[src/rtl/seg7_pkg.sv]
// seg7_pkg: shared constants and types for the binary-to-7-segment feeder.
//   SEG_DIGIT    active-low segment codes for decimal digits 0..9 (bit 0 = a .. bit 6 = g)
//   SEG_BLANK    all segments off
//   SEG_DASH     only segment g lit
//   MAX_DISPLAY  largest value that fits in four decimal digits
//   state_t      conversion FSM states
//   dabble_adjust  add-3 correction applied to every BCD nibble before each shift
package seg7_pkg;

    localparam logic [6:0] SEG_DIGIT [0:9] = '{
        7'h40, 7'h79, 7'h24, 7'h30, 7'h19,
        7'h12, 7'h02, 7'h78, 7'h00, 7'h10
    };

    localparam logic [6:0] SEG_BLANK = 7'h7F;
    localparam logic [6:0] SEG_DASH  = 7'h3F;

    localparam int unsigned MAX_DISPLAY = 9999;

    typedef enum logic [1:0] {
        IDLE = 2'd0,
        CONV = 2'd1,
        UPD  = 2'd2
    } state_t;

    function automatic logic [15:0] dabble_adjust(input logic [15:0] bcd);
        logic [15:0] r;
        r = bcd;
        for (int unsigned i = 0; i < 4; i++) begin
            if (bcd[4*i +: 4] >= 4'd5)
                r[4*i +: 4] = bcd[4*i +: 4] + 4'd3;
        end
        return r;
    endfunction

endpackage

[src/rtl/seg7_encoder.sv]
// seg7_encoder: combinational BCD digit to active-low 7-segment code.
//   bcd  in  4  BCD digit; codes above 9 produce a blank
//   seg  out 7  segments g..a, active-low
module seg7_encoder (
    input  logic [3:0] bcd,
    output logic [6:0] seg
);
    import seg7_pkg::*;

    always_comb begin
        seg = SEG_BLANK;
        if (bcd <= 4'd9)
            seg = SEG_DIGIT[bcd];
    end

endmodule

[src/rtl/bin_to_seg_digits.sv]
// bin_to_seg_digits: accepts a binary value over valid/ready, converts it to BCD
// with a one-bit-per-cycle double-dabble and registers four active-low digit bytes.
//   clk       in   system clock
//   rst       in   synchronous active-high reset
//   in_valid  in   request to convert bin_in
//   in_ready  out  idle, a request will be accepted
//   bin_in    in   unsigned value to display
//   blank_en  in   leading-zero blanking enable (latched on accept)
//   dot_sel   in   decimal-point mask, bit n -> digit n (latched on accept)
//   done      out  one-cycle pulse when new digit bytes are visible
//   data_0..3 out  digit bytes: [7] dot, [6:0] segments g..a, all active-low
module bin_to_seg_digits #(
    parameter int BIN_W = 14
) (
    input  logic             clk,
    input  logic             rst,
    input  logic             in_valid,
    output logic             in_ready,
    input  logic [BIN_W-1:0] bin_in,
    input  logic             blank_en,
    input  logic [3:0]       dot_sel,
    output logic             done,
    output logic [7:0]       data_0,
    output logic [7:0]       data_1,
    output logic [7:0]       data_2,
    output logic [7:0]       data_3
);
    import seg7_pkg::*;

    localparam int CW = $clog2(BIN_W + 1);

    state_t           state, state_nxt;
    logic [CW-1:0]    cnt;
    logic [BIN_W-1:0] bin_q;
    logic [15:0]      bcd_q;
    logic             blank_q;
    logic             ovf_q;
    logic [3:0]       dot_q;

    logic [3:0][6:0]  enc;
    logic [3:0][6:0]  seg;
    logic [3:0]       blank_dig;

    // ---------------- FSM ----------------
    always_ff @(posedge clk) begin
        if (rst)
            state <= IDLE;
        else
            state <= state_nxt;
    end

    always_comb begin
        state_nxt = state;
        case (state)
            IDLE:    if (in_valid) state_nxt = CONV;
            CONV:    if (cnt == CW'(1)) state_nxt = UPD;
            UPD:     state_nxt = IDLE;
            default: state_nxt = IDLE;
        endcase
    end

    assign in_ready = (state == IDLE);

    // ---------------- digit encoding ----------------
    for (genvar g = 0; g < 4; g++) begin : g_enc
        seg7_encoder u_enc (
            .bcd (bcd_q[4*g +: 4]),
            .seg (enc[g])
        );
    end

    // Blanking walks down from the thousands digit and stops at the first
    // nonzero digit; the ones digit is always shown. Overflow overrides both.
    always_comb begin
        blank_dig    = '0;
        blank_dig[3] = blank_q && (bcd_q[15:12] == 4'd0);
        blank_dig[2] = blank_dig[3] && (bcd_q[11:8] == 4'd0);
        blank_dig[1] = blank_dig[2] && (bcd_q[7:4] == 4'd0);
        for (int unsigned i = 0; i < 4; i++) begin
            if (ovf_q)
                seg[i] = SEG_DASH;
            else if (blank_dig[i])
                seg[i] = SEG_BLANK;
            else
                seg[i] = enc[i];
        end
    end

    // ---------------- datapath ----------------
    always_ff @(posedge clk) begin
        if (rst) begin
            cnt     <= '0;
            bin_q   <= '0;
            bcd_q   <= '0;
            blank_q <= 1'b0;
            ovf_q   <= 1'b0;
            dot_q   <= '0;
            done    <= 1'b0;
            data_0  <= '1;
            data_1  <= '1;
            data_2  <= '1;
            data_3  <= '1;
        end else begin
            done <= 1'b0;
            case (state)
                IDLE: begin
                    if (in_valid) begin
                        bin_q   <= bin_in;
                        bcd_q   <= '0;
                        blank_q <= blank_en;
                        dot_q   <= dot_sel;
                        // Overflow is judged on the raw input since bin_q is consumed by the shift.
                        ovf_q   <= (bin_in > BIN_W'(MAX_DISPLAY));
                        cnt     <= CW'(BIN_W);
                    end
                end
                CONV: begin
                    {bcd_q, bin_q} <= {dabble_adjust(bcd_q), bin_q} << 1;
                    cnt            <= cnt - CW'(1);
                end
                UPD: begin
                    data_0 <= {~dot_q[0], seg[0]};
                    data_1 <= {~dot_q[1], seg[1]};
                    data_2 <= {~dot_q[2], seg[2]};
                    data_3 <= {~dot_q[3], seg[3]};
                    done   <= 1'b1;
                end
                default: ;
            endcase
        end
    end

endmodule

[config.mk]
export PLATFORM = ihp-sg13g2
export DESIGN_NAME = bin_to_seg_digits
export DESIGN_NICKNAME = d
export VERILOG_FILES = /design/src/rtl/seg7_pkg.sv /design/src/rtl/seg7_encoder.sv /design/src/rtl/bin_to_seg_digits.sv
export SDC_FILE = /design/constraint.sdc
export NUM_CORES = 1
export LEC_CHECK = 0
export BUFFER_PORTS_ARGS = -buffer_cell sg13g2_buf_4
export CORE_MARGIN = 25
export CORE_UTILIZATION = 60
export CTS_CLUSTER_SIZE = 5
export DETAILED_ROUTE_END_ITERATION = 8
export GPL_TIMING_DRIVEN = 0
export MAX_ROUTING_LAYER = Metal4
export PLACE_DENSITY = 0.8
export SLEW_MARGIN = 20
export SYNTH_ARGS = -nofsm -noshare
export SYNTH_HDL_FRONTEND = slang
export SYNTH_SLANG_ARGS = --single-unit
[constraint.sdc]
create_clock -name clk -period 2.4 [get_ports clk]
set_input_delay 0.36 -clock clk [delete_from_list [all_inputs] [get_ports clk]]
set_output_delay 0.36 -clock clk [all_outputs]
set_load 0.02 [all_outputs]
Word-level counts from Yosys, hierarchy flattened
Memories as Yosys holds them, arrays and structs flattened.
Cells that the tools add are included.
{"block": "totals", "regBits": 75, "latchBits": 0, "mem_bits_rw": 0, "mem_bits_ro": 448, "out_inout_bits": 34, "mem_count": 4}
{"name": "(no name shown)", "depth": 16, "width": 7, "read_ports": 1, "rd_ports_with_merged_regs": 0, "write_ports": 0, "line_no": "seg7_encoder.sv:13", "source": "seg = SEG_DIGIT[bcd];"}
{"name": "(no name shown)", "depth": 16, "width": 7, "read_ports": 1, "rd_ports_with_merged_regs": 0, "write_ports": 0, "line_no": "seg7_encoder.sv:13"}
{"name": "(no name shown)", "depth": 16, "width": 7, "read_ports": 1, "rd_ports_with_merged_regs": 0, "write_ports": 0, "line_no": "seg7_encoder.sv:13"}
{"name": "(no name shown)", "depth": 16, "width": 7, "read_ports": 1, "rd_ports_with_merged_regs": 0, "write_ports": 0, "line_no": "seg7_encoder.sv:13"}
{"block": "op_classes", "add_sub_neg": 5, "mul": 0, "div": 0, "order_cmp": 13, "n_eq_ne": 5, "n_shift": 0, "mux": 33, "bitwise_logic": 8, "n_reduce_logical": 11}
{"cell": "7-bit two-way mux", "n": 19}
{"cell": "16-bit case mux with 2 select lines", "n": 1}
{"cell": "14-bit case mux with 2 select lines", "n": 1}
{"cell": "5-bit >= comparator (second input constant)", "n": 4}
{"cell": "4-bit inverter with 5-bit output", "n": 4}
{"cell": "4-bit by 3-bit >= comparator with 1-bit output (second input constant)", "n": 4}
{"cell": "4-bit less-or-equal comparator (second input constant)", "n": 4}
{"cell": "16-bit two-way mux", "n": 1}
{"cell": "4-bit two-way mux", "n": 4}
{"cell": "14-bit > comparator (second input constant)", "n": 1}
{"cell": "14-bit two-way mux", "n": 1}
{"cell": "4-bit by 2-bit adder with 4-bit output (second input constant)", "n": 3}
{"cell": "4-bit logical NOT", "n": 3}
{"cell": "4-bit case mux with 2 select lines", "n": 1}
{"cell": "2-bit AND reduction", "n": 3}
{"cell": "4-bit by 1-bit equality test with 1-bit output (second input constant)", "n": 1}
{"cell": "2-bit two-way mux", "n": 2}
{"cell": "2-bit != test (second input constant)", "n": 2}
{"cell": "1-bit inverter", "n": 4}
{"cell": "2-bit case mux with 2 select lines", "n": 1}
{"cell": "4-bit by 1-bit subtractor with 4-bit output (second input constant)", "n": 1}
{"cell": "3-bit by 2-bit adder with 3-bit output (second input constant)", "n": 1}
{"cell": "1-bit logical AND", "n": 3}
{"cell": "3-bit two-way mux", "n": 1}
{"cell": "5 further kinds", "n": 5}

Longest topological paths before layout
Gate-level depths: netlist (run 1).
{"block": "logic_depth", "word_depth": 7, "depth_mapped": 7, "depth_no_buf": 4}

Cells and area by module
A second synthesis (run 1) with hierarchy kept.
{"block": "hier_totals", "cells_unflattened": 518, "area_unflattened_um2": 7682.5}
{"mod": "bin_to_seg_digits", "instances": 1, "cells_per_inst": 414, "area_each_um2": 6615.9}
{"mod": "seg7_encoder", "instances": 4, "cells_per_inst": 26, "area_each_um2": 266.6}

Least setup slack after synthesis (run 1)
Ideal clock, no wire load.
{"block": "synth_timing", "path_type": "input port to flip-flop", "from": "input rst", "to": "register bcd_q[13]", "setup_ns": 0.117, "t_arrival_ns": 0.911, "required_ns": 2.283, "setup_slack_ns": 1.372, "path_stages": 6, "n_path_buf": 2, "path_cell_list": "buf_1 inv_1 nand2_1 buf_4 a221oi_1 a21o_1"}
{"element": "from (decl)", "line_no": "bin_to_seg_digits.sv:16", "source": "input logic rst,"}
{"element": "to (signal assigned)", "line_no": "bin_to_seg_digits.sv:118", "source": "{bcd_q, bin_q} <= {dabble_adjust(bcd_q), bin_q} << 1;"}
{"element": "to (decl)", "line_no": "bin_to_seg_digits.sv:35", "source": "logic [15:0] bcd_q;"}

Worst setup path after layout (run 1)
{"block": "layout_timing", "from": "register state[1]", "to": "register data_1[0]"}
{"block": "layout_via", "elab_chain_cells": 1}
{"element": "from (decl)", "line_no": "bin_to_seg_digits.sv:32", "source": "state_t state, state_nxt;"}
{"element": "from (signal assigned)", "line_no": "bin_to_seg_digits.sv:49", "source": "state <= state_nxt;"}
{"element": "2-bit equality test", "line_no": "bin_to_seg_digits.sv:105", "source": "case (state)"}
{"element": "to (signal assigned)", "line_no": "bin_to_seg_digits.sv:123", "source": "data_1 <= {~dot_q[1], seg[1]};"}
{"element": "to (decl)", "line_no": "bin_to_seg_digits.sv:24", "source": "output logic [7:0] data_1,"}
Every way passes these cells.
A chain may end at the register's enable or synchronous reset.

==> run_results.csv, run 1 <==
group,metric,value,unit
floorplan,die_w,162,um
cts,cts_tree,"built",
timing,period_minus_slack,1.39,ns
global_routing,grt_max_degree,17,
worst_setup_path,startpoint_type,"register",
cts,cts_max_path_buffers,2,
placement,gp_congestion,0.614,
floorplan,tap_cells,0,
yosys,yosys_warnings,1,
worst_setup_path,cp-startpoint,"state[1]",
global_routing,overflow,0,
timing,rsz0062_at_grt,"false",
worst_setup_path,cp_slowest_cell,"buf_1",
global_routing,grt_pass1_wl,26.1,mm
timing,drv_fanout,1,
timing,slew_headroom,0.877,
layout,syn_to_final_growth,26.2,%
yosys,ys_seq_elements,75,
yosys,synth_common_cells,"dfrbpq_1, nor2_1, o21ai_1, nand2_1, a21oi_1",
floorplan,die_h,162,um
yosys,seq_area_frac_synth,0.486,
global_routing,grt_pass1_vias,3886,
yosys,syn_avg_cell_area,15.4,um^2
route,drt-wirelength-per-cell,24.7,um
yosys,synth-main-ff-cell,"dfrbpq_1",
yosys,synth_cells,490,
cts,cts_buffers,17,
pwr,p_per_area,285,mW/mm^2
floorplan,core_area,0.0122,mm^2
floorplan,ios,56,
worst_setup_path,cp_data_required_time,2.60,ns
floorplan,start_util,0.619,
yosys,yosys.area.top_type_share,0.486,
worst_setup_path,rr_startpoint,"state[1]",
route,firstDrtPassIters,5,
cts,clk_latency,0.34,ns
worst_setup_path,r2r_slack,1.01,ns
timing,finalClockSkew,0.00639,ns
timing,slew_viol_final,0,
yosys,synth_top_area_cell,"dfrbpq_1",
route,drt_first_iter_violations,450,
global_routing,antenna_found_initial,0,
route,drc,0,
yosys,synthTopCellsByArea,"dfrbpq_1, o21ai_1, nor2_1, nand2_1, a21oi_1",
status,violations,"max-fanout violations",
timing,fin_crit_sh,0.578,
pwr,peakVddDrop,8.15,mV
placement,hpwl,12.9,mm
floorplan,rows,29,
route,num_vias,3991,
worst_setup_path,path_buf_inv,5,
cts,clockRootBuffer,"buf_4",
timing,max_freq,721,MHz
global_routing,grt_util_all_layers,0.122,
cts,hold_buffers,0,
yosys,synth_most_common_cell,"dfrbpq_1",
worst_setup_path,rr_worst_depth,8,
worst_setup_path,crit_type,"register to register",
worst_setup_path,slowest_delay,0.23,ns
worst_hold_path,hp-class,"primary input to register",
cts,h-tree-depth,4,
cts,ctsResizeCount,0,
placement,portBuffers,54,
worst_setup_path,crit_fanout,8,
worst_hold_path,whs_endpoint,"blank_q",
status,status,"complete, but fails checks",
cts,postCtsSetupBuffers,0,
worst_setup_path,worstPathCellList,"buf_8 -> nor2b_1 -> buf_8 -> buf_1 -> buf_1 -> buf_1 -> nor2_1 -> o21ai_1",
floorplan,fp.dieArea,0.0263,mm^2
worst_hold_path,worstHoldStart,"blank_en",
layout,diodes,0,
layout,nNetsFinal,692,
route,avgViaCountPerCell,5.93,
yosys,syn_area,0.00756,mm^2
route,wl,16.6,mm
pwr,p_leak,221,nW
layout,stdcell_area,0.00953,mm^2
route,final_antenna_net_count,0,
worst_setup_path,crit_family,"buffers and inverters",
worst_setup_path,endpoint_kind,"register",
timing,hold_viol_final,0,
worst_setup_path,regToRegEndpoint,"data_1[0]",
layout,post_route_cells_drive_above_1_share,0.150,
placement,place_area,0.00912,mm^2
flow_run,maxCapViolations,0,
worst_setup_path,cpMostUsedCell,"buf_1",
timing,timing_worst_slew_pin_value,0.309,ns
worst_hold_path,hold-path-cell-count,3,
timing,setup_viol,0,
worst_setup_path,worstPathArrival,1.59,ns
cts,cts_sinks,75,
yosys,synth_cell_types,33,
cts,clkTransAtPathRegs,0.03,ns
timing,fin_setup_tns,0,ns
pwr,power,2.72,mW
-- flip-flops by register name, summed over array words and instances, names as in the netlist, 2 cells and up --
signal / count
bin_q: 14
data_2: 8
data_1: 8
data_0: 8
bcd_q: 16
cnt: 4
data_3: 8
dot_q: 4
state: 2
-- power breakdown --
group / switching (mW) / internal (mW)
logic: 0.108 / 0.0797
clock network: 0.340 / 0.508
registers: 0.0173 / 1.66
-- area by class of cell --
type / count / area, um^2
timing repair buffer: 87 / 1020
multi-input combinational: 352 / 3330
fill: 559 / 2670
sequential: 75 / 3670
tie: 75 / 544
buffer: 46 / 455
clock inverter: 5 / 27.2
clock buffer: 17 / 392
inverter: 16 / 87.1
-- per-layer routing --
metal | GRT usage | vias to the layer above | wire length, um
Metal5 | - | - | 0
Metal4 | 0.00398 | 0 | 1210
Metal3 | 0.123 | 233 | 6730
Metal2 | 0.239 | 1741 | 8660
Metal1 | - | 2017 | -
-- worst max path at each step --
stage,to,slack [ns],cells after the start
2_1_floorplan,bcd_q[13],1.37,6
3_3_place_gp,data_1[6],1.17,5
3_5_place_dp,bcd_q[13],0.98,7
4_1_cts,data_1[1],1.01,8
5_1_grt,data_1[0],0.90,8
6_report,data_1[0],1.01,8
-- worst min-delay path: stages --
cell     delay, ns
buf_4         0.06
nand2_1       0.03
a21oi_1       0.05
-- layout by cell type, fill, tap and decap left out, drive strengths merged --
cell type | netlist | layout
nand3b | 2 | 2
dfrbpq | 75 | 75
a21o | 9 | 9
nand2b | 10 | 10
inv | 16 | 21
nor4 | 8 | 8
nor3 | 24 | 24
and2 | 4 | 4
xnor2 | 6 | 6
a221oi | 8 | 8
o21ai | 57 | 57
tiehi | 1 | 75
buf | 46 | 150
nand3 | 15 | 15
nor2 | 66 | 66
mux2 | 15 | 15
xor2 | 4 | 4
or2 | 10 | 10
nand4 | 1 | 1
a21oi | 32 | 32
nor2b | 9 | 9
nand2 | 54 | 54
a22oi | 15 | 15
and3 | 1 | 1
or3 | 2 | 2
-- stage by stage --
| stage | hold slack [ns] | setup WS (ns) | util | cells |
|---|---|---|---|---|
| floorplan | 0.278 | 1.37 | - | 564 |
| global placement | 0.281 | 1.17 | 0.727 | 618 |
| detailed placement | 0.293 | 0.978 | 0.747 | 651 |
| CTS | 0.180 | 1.01 | 0.781 | 673 |
| global route | 0.169 | 0.899 | 0.781 | 673 |
| finish | 0.195 | 1.01 | 0.781 | 673 |
-- kinds of logic (layout without fill, tap and decap cells) --
kind of cell	after synthesis	count (layout)	synth area share
muxes	15	15	0.0360
DFF	75	75	0.486
AOI/OAI and AO/OA	121	121	0.160
and+or+nand+nor	206	206	0.226
xor gates and xnor gates	10	10	0.0192
other	1	75	0.000961
buffers and inverters	62	171	0.0718
Note: power is estimated with default switching activity, not from simulation.
==> run 2: changes to the inputs <==
ABC_AREA = 1   (was not set)
CORE_UTILIZATION = 57   (was 60)
PLACE_DENSITY = 0.77   (was 0.8)
clock period = 1.3 ns   (was 2.4 ns; I/O delays follow)
==> run 2 against run 1 <==
  * The flow still finishes with violations (max-fanout violations)
  * Synthesized cell count shrank 0.20%
  * Die area shrank 1.8%
  * Wire length shrank 18%
  * Non-clock buffer count down 36
  * Worst setup slack lost 0.88 ns
  * Count of clock-buffer cells in the layout unchanged
  * Final cell count down 1.5%
  * Combinational power increased by 110%
  * Maximum frequency grew 18%
  * Via count down 8.8%
  * Largest cell class unchanged
==> run_results.csv, run 2 <==
group,metric,value,unit
status,status,"complete, but fails checks",
status,violations,"max-fanout violations",
route,wl,13.7,mm
floorplan,die_w,161,um
route,num_vias,3639,
cts,cts_sinks,75,
yosys,yosys_warnings,1,
worst_setup_path,crit_path_end,"bin_q[13]",
yosys,syn_avg_cell_area,14.3,um^2
layout,syn_to_final_growth,27.6,%
timing,timing_worst_slew_pin_value,0.295,ns
timing,slew_viol_final,0,
timing,setup_viol,0,
pwr,p_leak,219,nW
yosys,ys_seq_elements,75,
yosys,synth_most_common_cell,"nand2_1",
placement,gp_congestion,0.633,
timing,hold_viol_final,0,
worst_setup_path,regToRegEndpoint,"bin_q[13]",
yosys,yosys.area.top_type_share,0.526,
yosys,synth_common_cells,"nand2_1, o21ai_1, dfrbpq_1, inv_1, a21oi_1",
floorplan,start_util,0.601,
route,avgViaCountPerCell,5.49,
placement,portBuffers,54,
layout,diodes,0,
global_routing,grt_util_all_layers,0.104,
yosys,syn_area,0.00699,mm^2
floorplan,die_h,161,um
timing,period_minus_slack,1.17,ns
cts,h-tree-depth,4,
timing,slew_headroom,0.882,
global_routing,grt_pass1_vias,3625,
timing,max_freq,854,MHz
yosys,synth_top_area_cell,"dfrbpq_1",
floorplan,fp.dieArea,0.0258,mm^2
route,final_antenna_net_count,0,
cts,clockRootBuffer,"buf_4",
layout,layout_commonest_cell,"nand2_1",
global_routing,grt_pass1_wl,22.3,mm
worst_setup_path,crit_type,"register to register",
worst_setup_path,cp_data_required_time,1.51,ns
timing,fin_crit_sh,0.901,
placement,place_area,0.00845,mm^2
yosys,synth_cells,489,
worst_setup_path,startpoint_type,"register",
route,drt_first_iter_violations,206,
layout,stdcell_area,0.00892,mm^2
worst_setup_path,r2r_slack,0.13,ns
timing,finalClockSkew,0.00644,ns
cts,clk_latency,0.34,ns
worst_hold_path,hp-class,"primary input to register",
timing,rsz0062_at_grt,"false",
cts,cts_tree,"built",
pwr,p_per_area,570,mW/mm^2
layout,nNetsFinal,682,
timing,drv_fanout,1,
floorplan,core_area,0.0116,mm^2
yosys,synth-main-ff-cell,"dfrbpq_1",
floorplan,tap_cells,0,
worst_setup_path,worstPathArrival,1.38,ns
cts,cts_max_path_buffers,2,
yosys,synthTopCellsByArea,"dfrbpq_1, o21ai_1, nand2_1, a21oi_1, inv_1",
pwr,power,5.08,mW
floorplan,ios,56,
floorplan,rows,28,
global_routing,overflow,0,
route,firstDrtPassIters,4,
route,drc,0,
layout,post_route_cells_drive_above_1_share,0.133,
cts,cts_buffers,17,
route,drt-wirelength-per-cell,20.6,um
worst_setup_path,rr_startpoint,"state[0]",
layout,largest_reg_flops,16,
layout,largest_register,"bcd_q",
layout,utilization,0.767,
layout,final_cell_mix,"nand2_1, o21ai_1, dfrbpq_1, tiehi, inv_1",
global_routing,grt_max_degree,17,
pwr,peakVddDrop,5.99,mV
cts,clkTransAtPathRegs,0.03,ns
worst_setup_path,crit_fanout,8,
global_routing,antenna_found_initial,0,
cts,hold_buffers,0,
layout,largestRegisters,"bcd_q (16), bin_q (14)",
worst_setup_path,rr_worst_depth,10,
yosys,seq_area_frac_synth,0.526,
placement,hpwl,10.9,mm
worst_setup_path,cp-startpoint,"state[0]",
flow_run,maxCapViolations,0,
worst_setup_path,endpoint_kind,"register",
yosys,synth_cell_types,23,
-- run 2: timing repair --
action,4_1_cts,5_1_grt
endpoints found under the setup margin,1,30
setup buffers,0,5
pin swaps,1,2
cloned,0,0
resized for setup,1,6
-- run 2: how the worst min path moves through the flow --
| stage | start | endpoint | depth (start not counted) | slack, ns |
|---|---|---|---|---|
| 3_5_place_dp | dot_q[0] | data_0[7] | 1 | 0.27 |
| 3_3_place_gp | dot_q[0] | data_0[7] | 1 | 0.27 |
| 4_1_cts | bin_in[0] | bin_q[0] | 3 | 0.03 |
| 2_1_floorplan | dot_q[0] | data_0[7] | 1 | 0.26 |
| 5_1_grt | bin_in[0] | bin_q[0] | 3 | 0.03 |
| 6_report | bin_in[0] | bin_q[0] | 3 | 0.05 |
-- run 2: layout make-up --
| cell class | instances | area [um^2] |
|---|---|---|
| Fill cell | 529 | 2720 |
| Tie cell | 75 | 544 |
| Sequential cell | 75 | 3670 |
| Multi-Input combinational cell | 325 | 2790 |
| Timing Repair Buffer | 78 | 969 |
| Clock buffer | 17 | 392 |
| Clock inverter | 5 | 27.2 |
| Buffer | 19 | 151 |
| Inverter | 69 | 376 |
-- run 2: routing by layer --
metal / global-route usage / vias to the layer above / wire [um]
Metal1: - / 1929 / -
Metal5: - / - / 0
Metal2: 0.189 / 1622 / 7200
Metal4: 0.000869 / 0 / 491
Metal3: 0.118 / 88 / 5990
-- run 2: metrics by stage --
step                std cells  hold WS [ns]  worst slack [ns]  TNS [ns]
floorplan                 563         0.259             0.349         0
global placement          617         0.268             0.159         0
detailed placement        636         0.272            -0.109    -0.724
CTS                       658        0.0336           0.00370         0
global route              663        0.0269            0.0133         0
finish                    663        0.0476             0.129         0
-- run 2: worst max-delay path: stages, from the launching register on --
cell	delay, ns
dfrbpq_1	0.20
inv_1	0.07
nor2_1	0.10
buf_2	0.11
buf_2	0.12
buf_2	0.10
buf_2	0.12
nand2_1	0.07
o21ai_1	0.05
nand2_1	0.06
o21ai_1	0.04
-- run 2: logic make-up after synthesis --
logic type / after synthesis / synth area share
simple gates: 184 / 0.209
other cells: 1 / 0.00104
xor+xnor: 5 / 0.0104
compound gates: 136 / 0.178
buf+inv: 88 / 0.0753
flops: 75 / 0.526
-- run 2: where the power goes --
part | switching, mW | internal [mW] | total [mW]
Combinational | 0.241 | 0.148 | 0.388
Sequential | 0.0359 | 3.10 | 3.14
Clock | 0.612 | 0.939 | 1.55
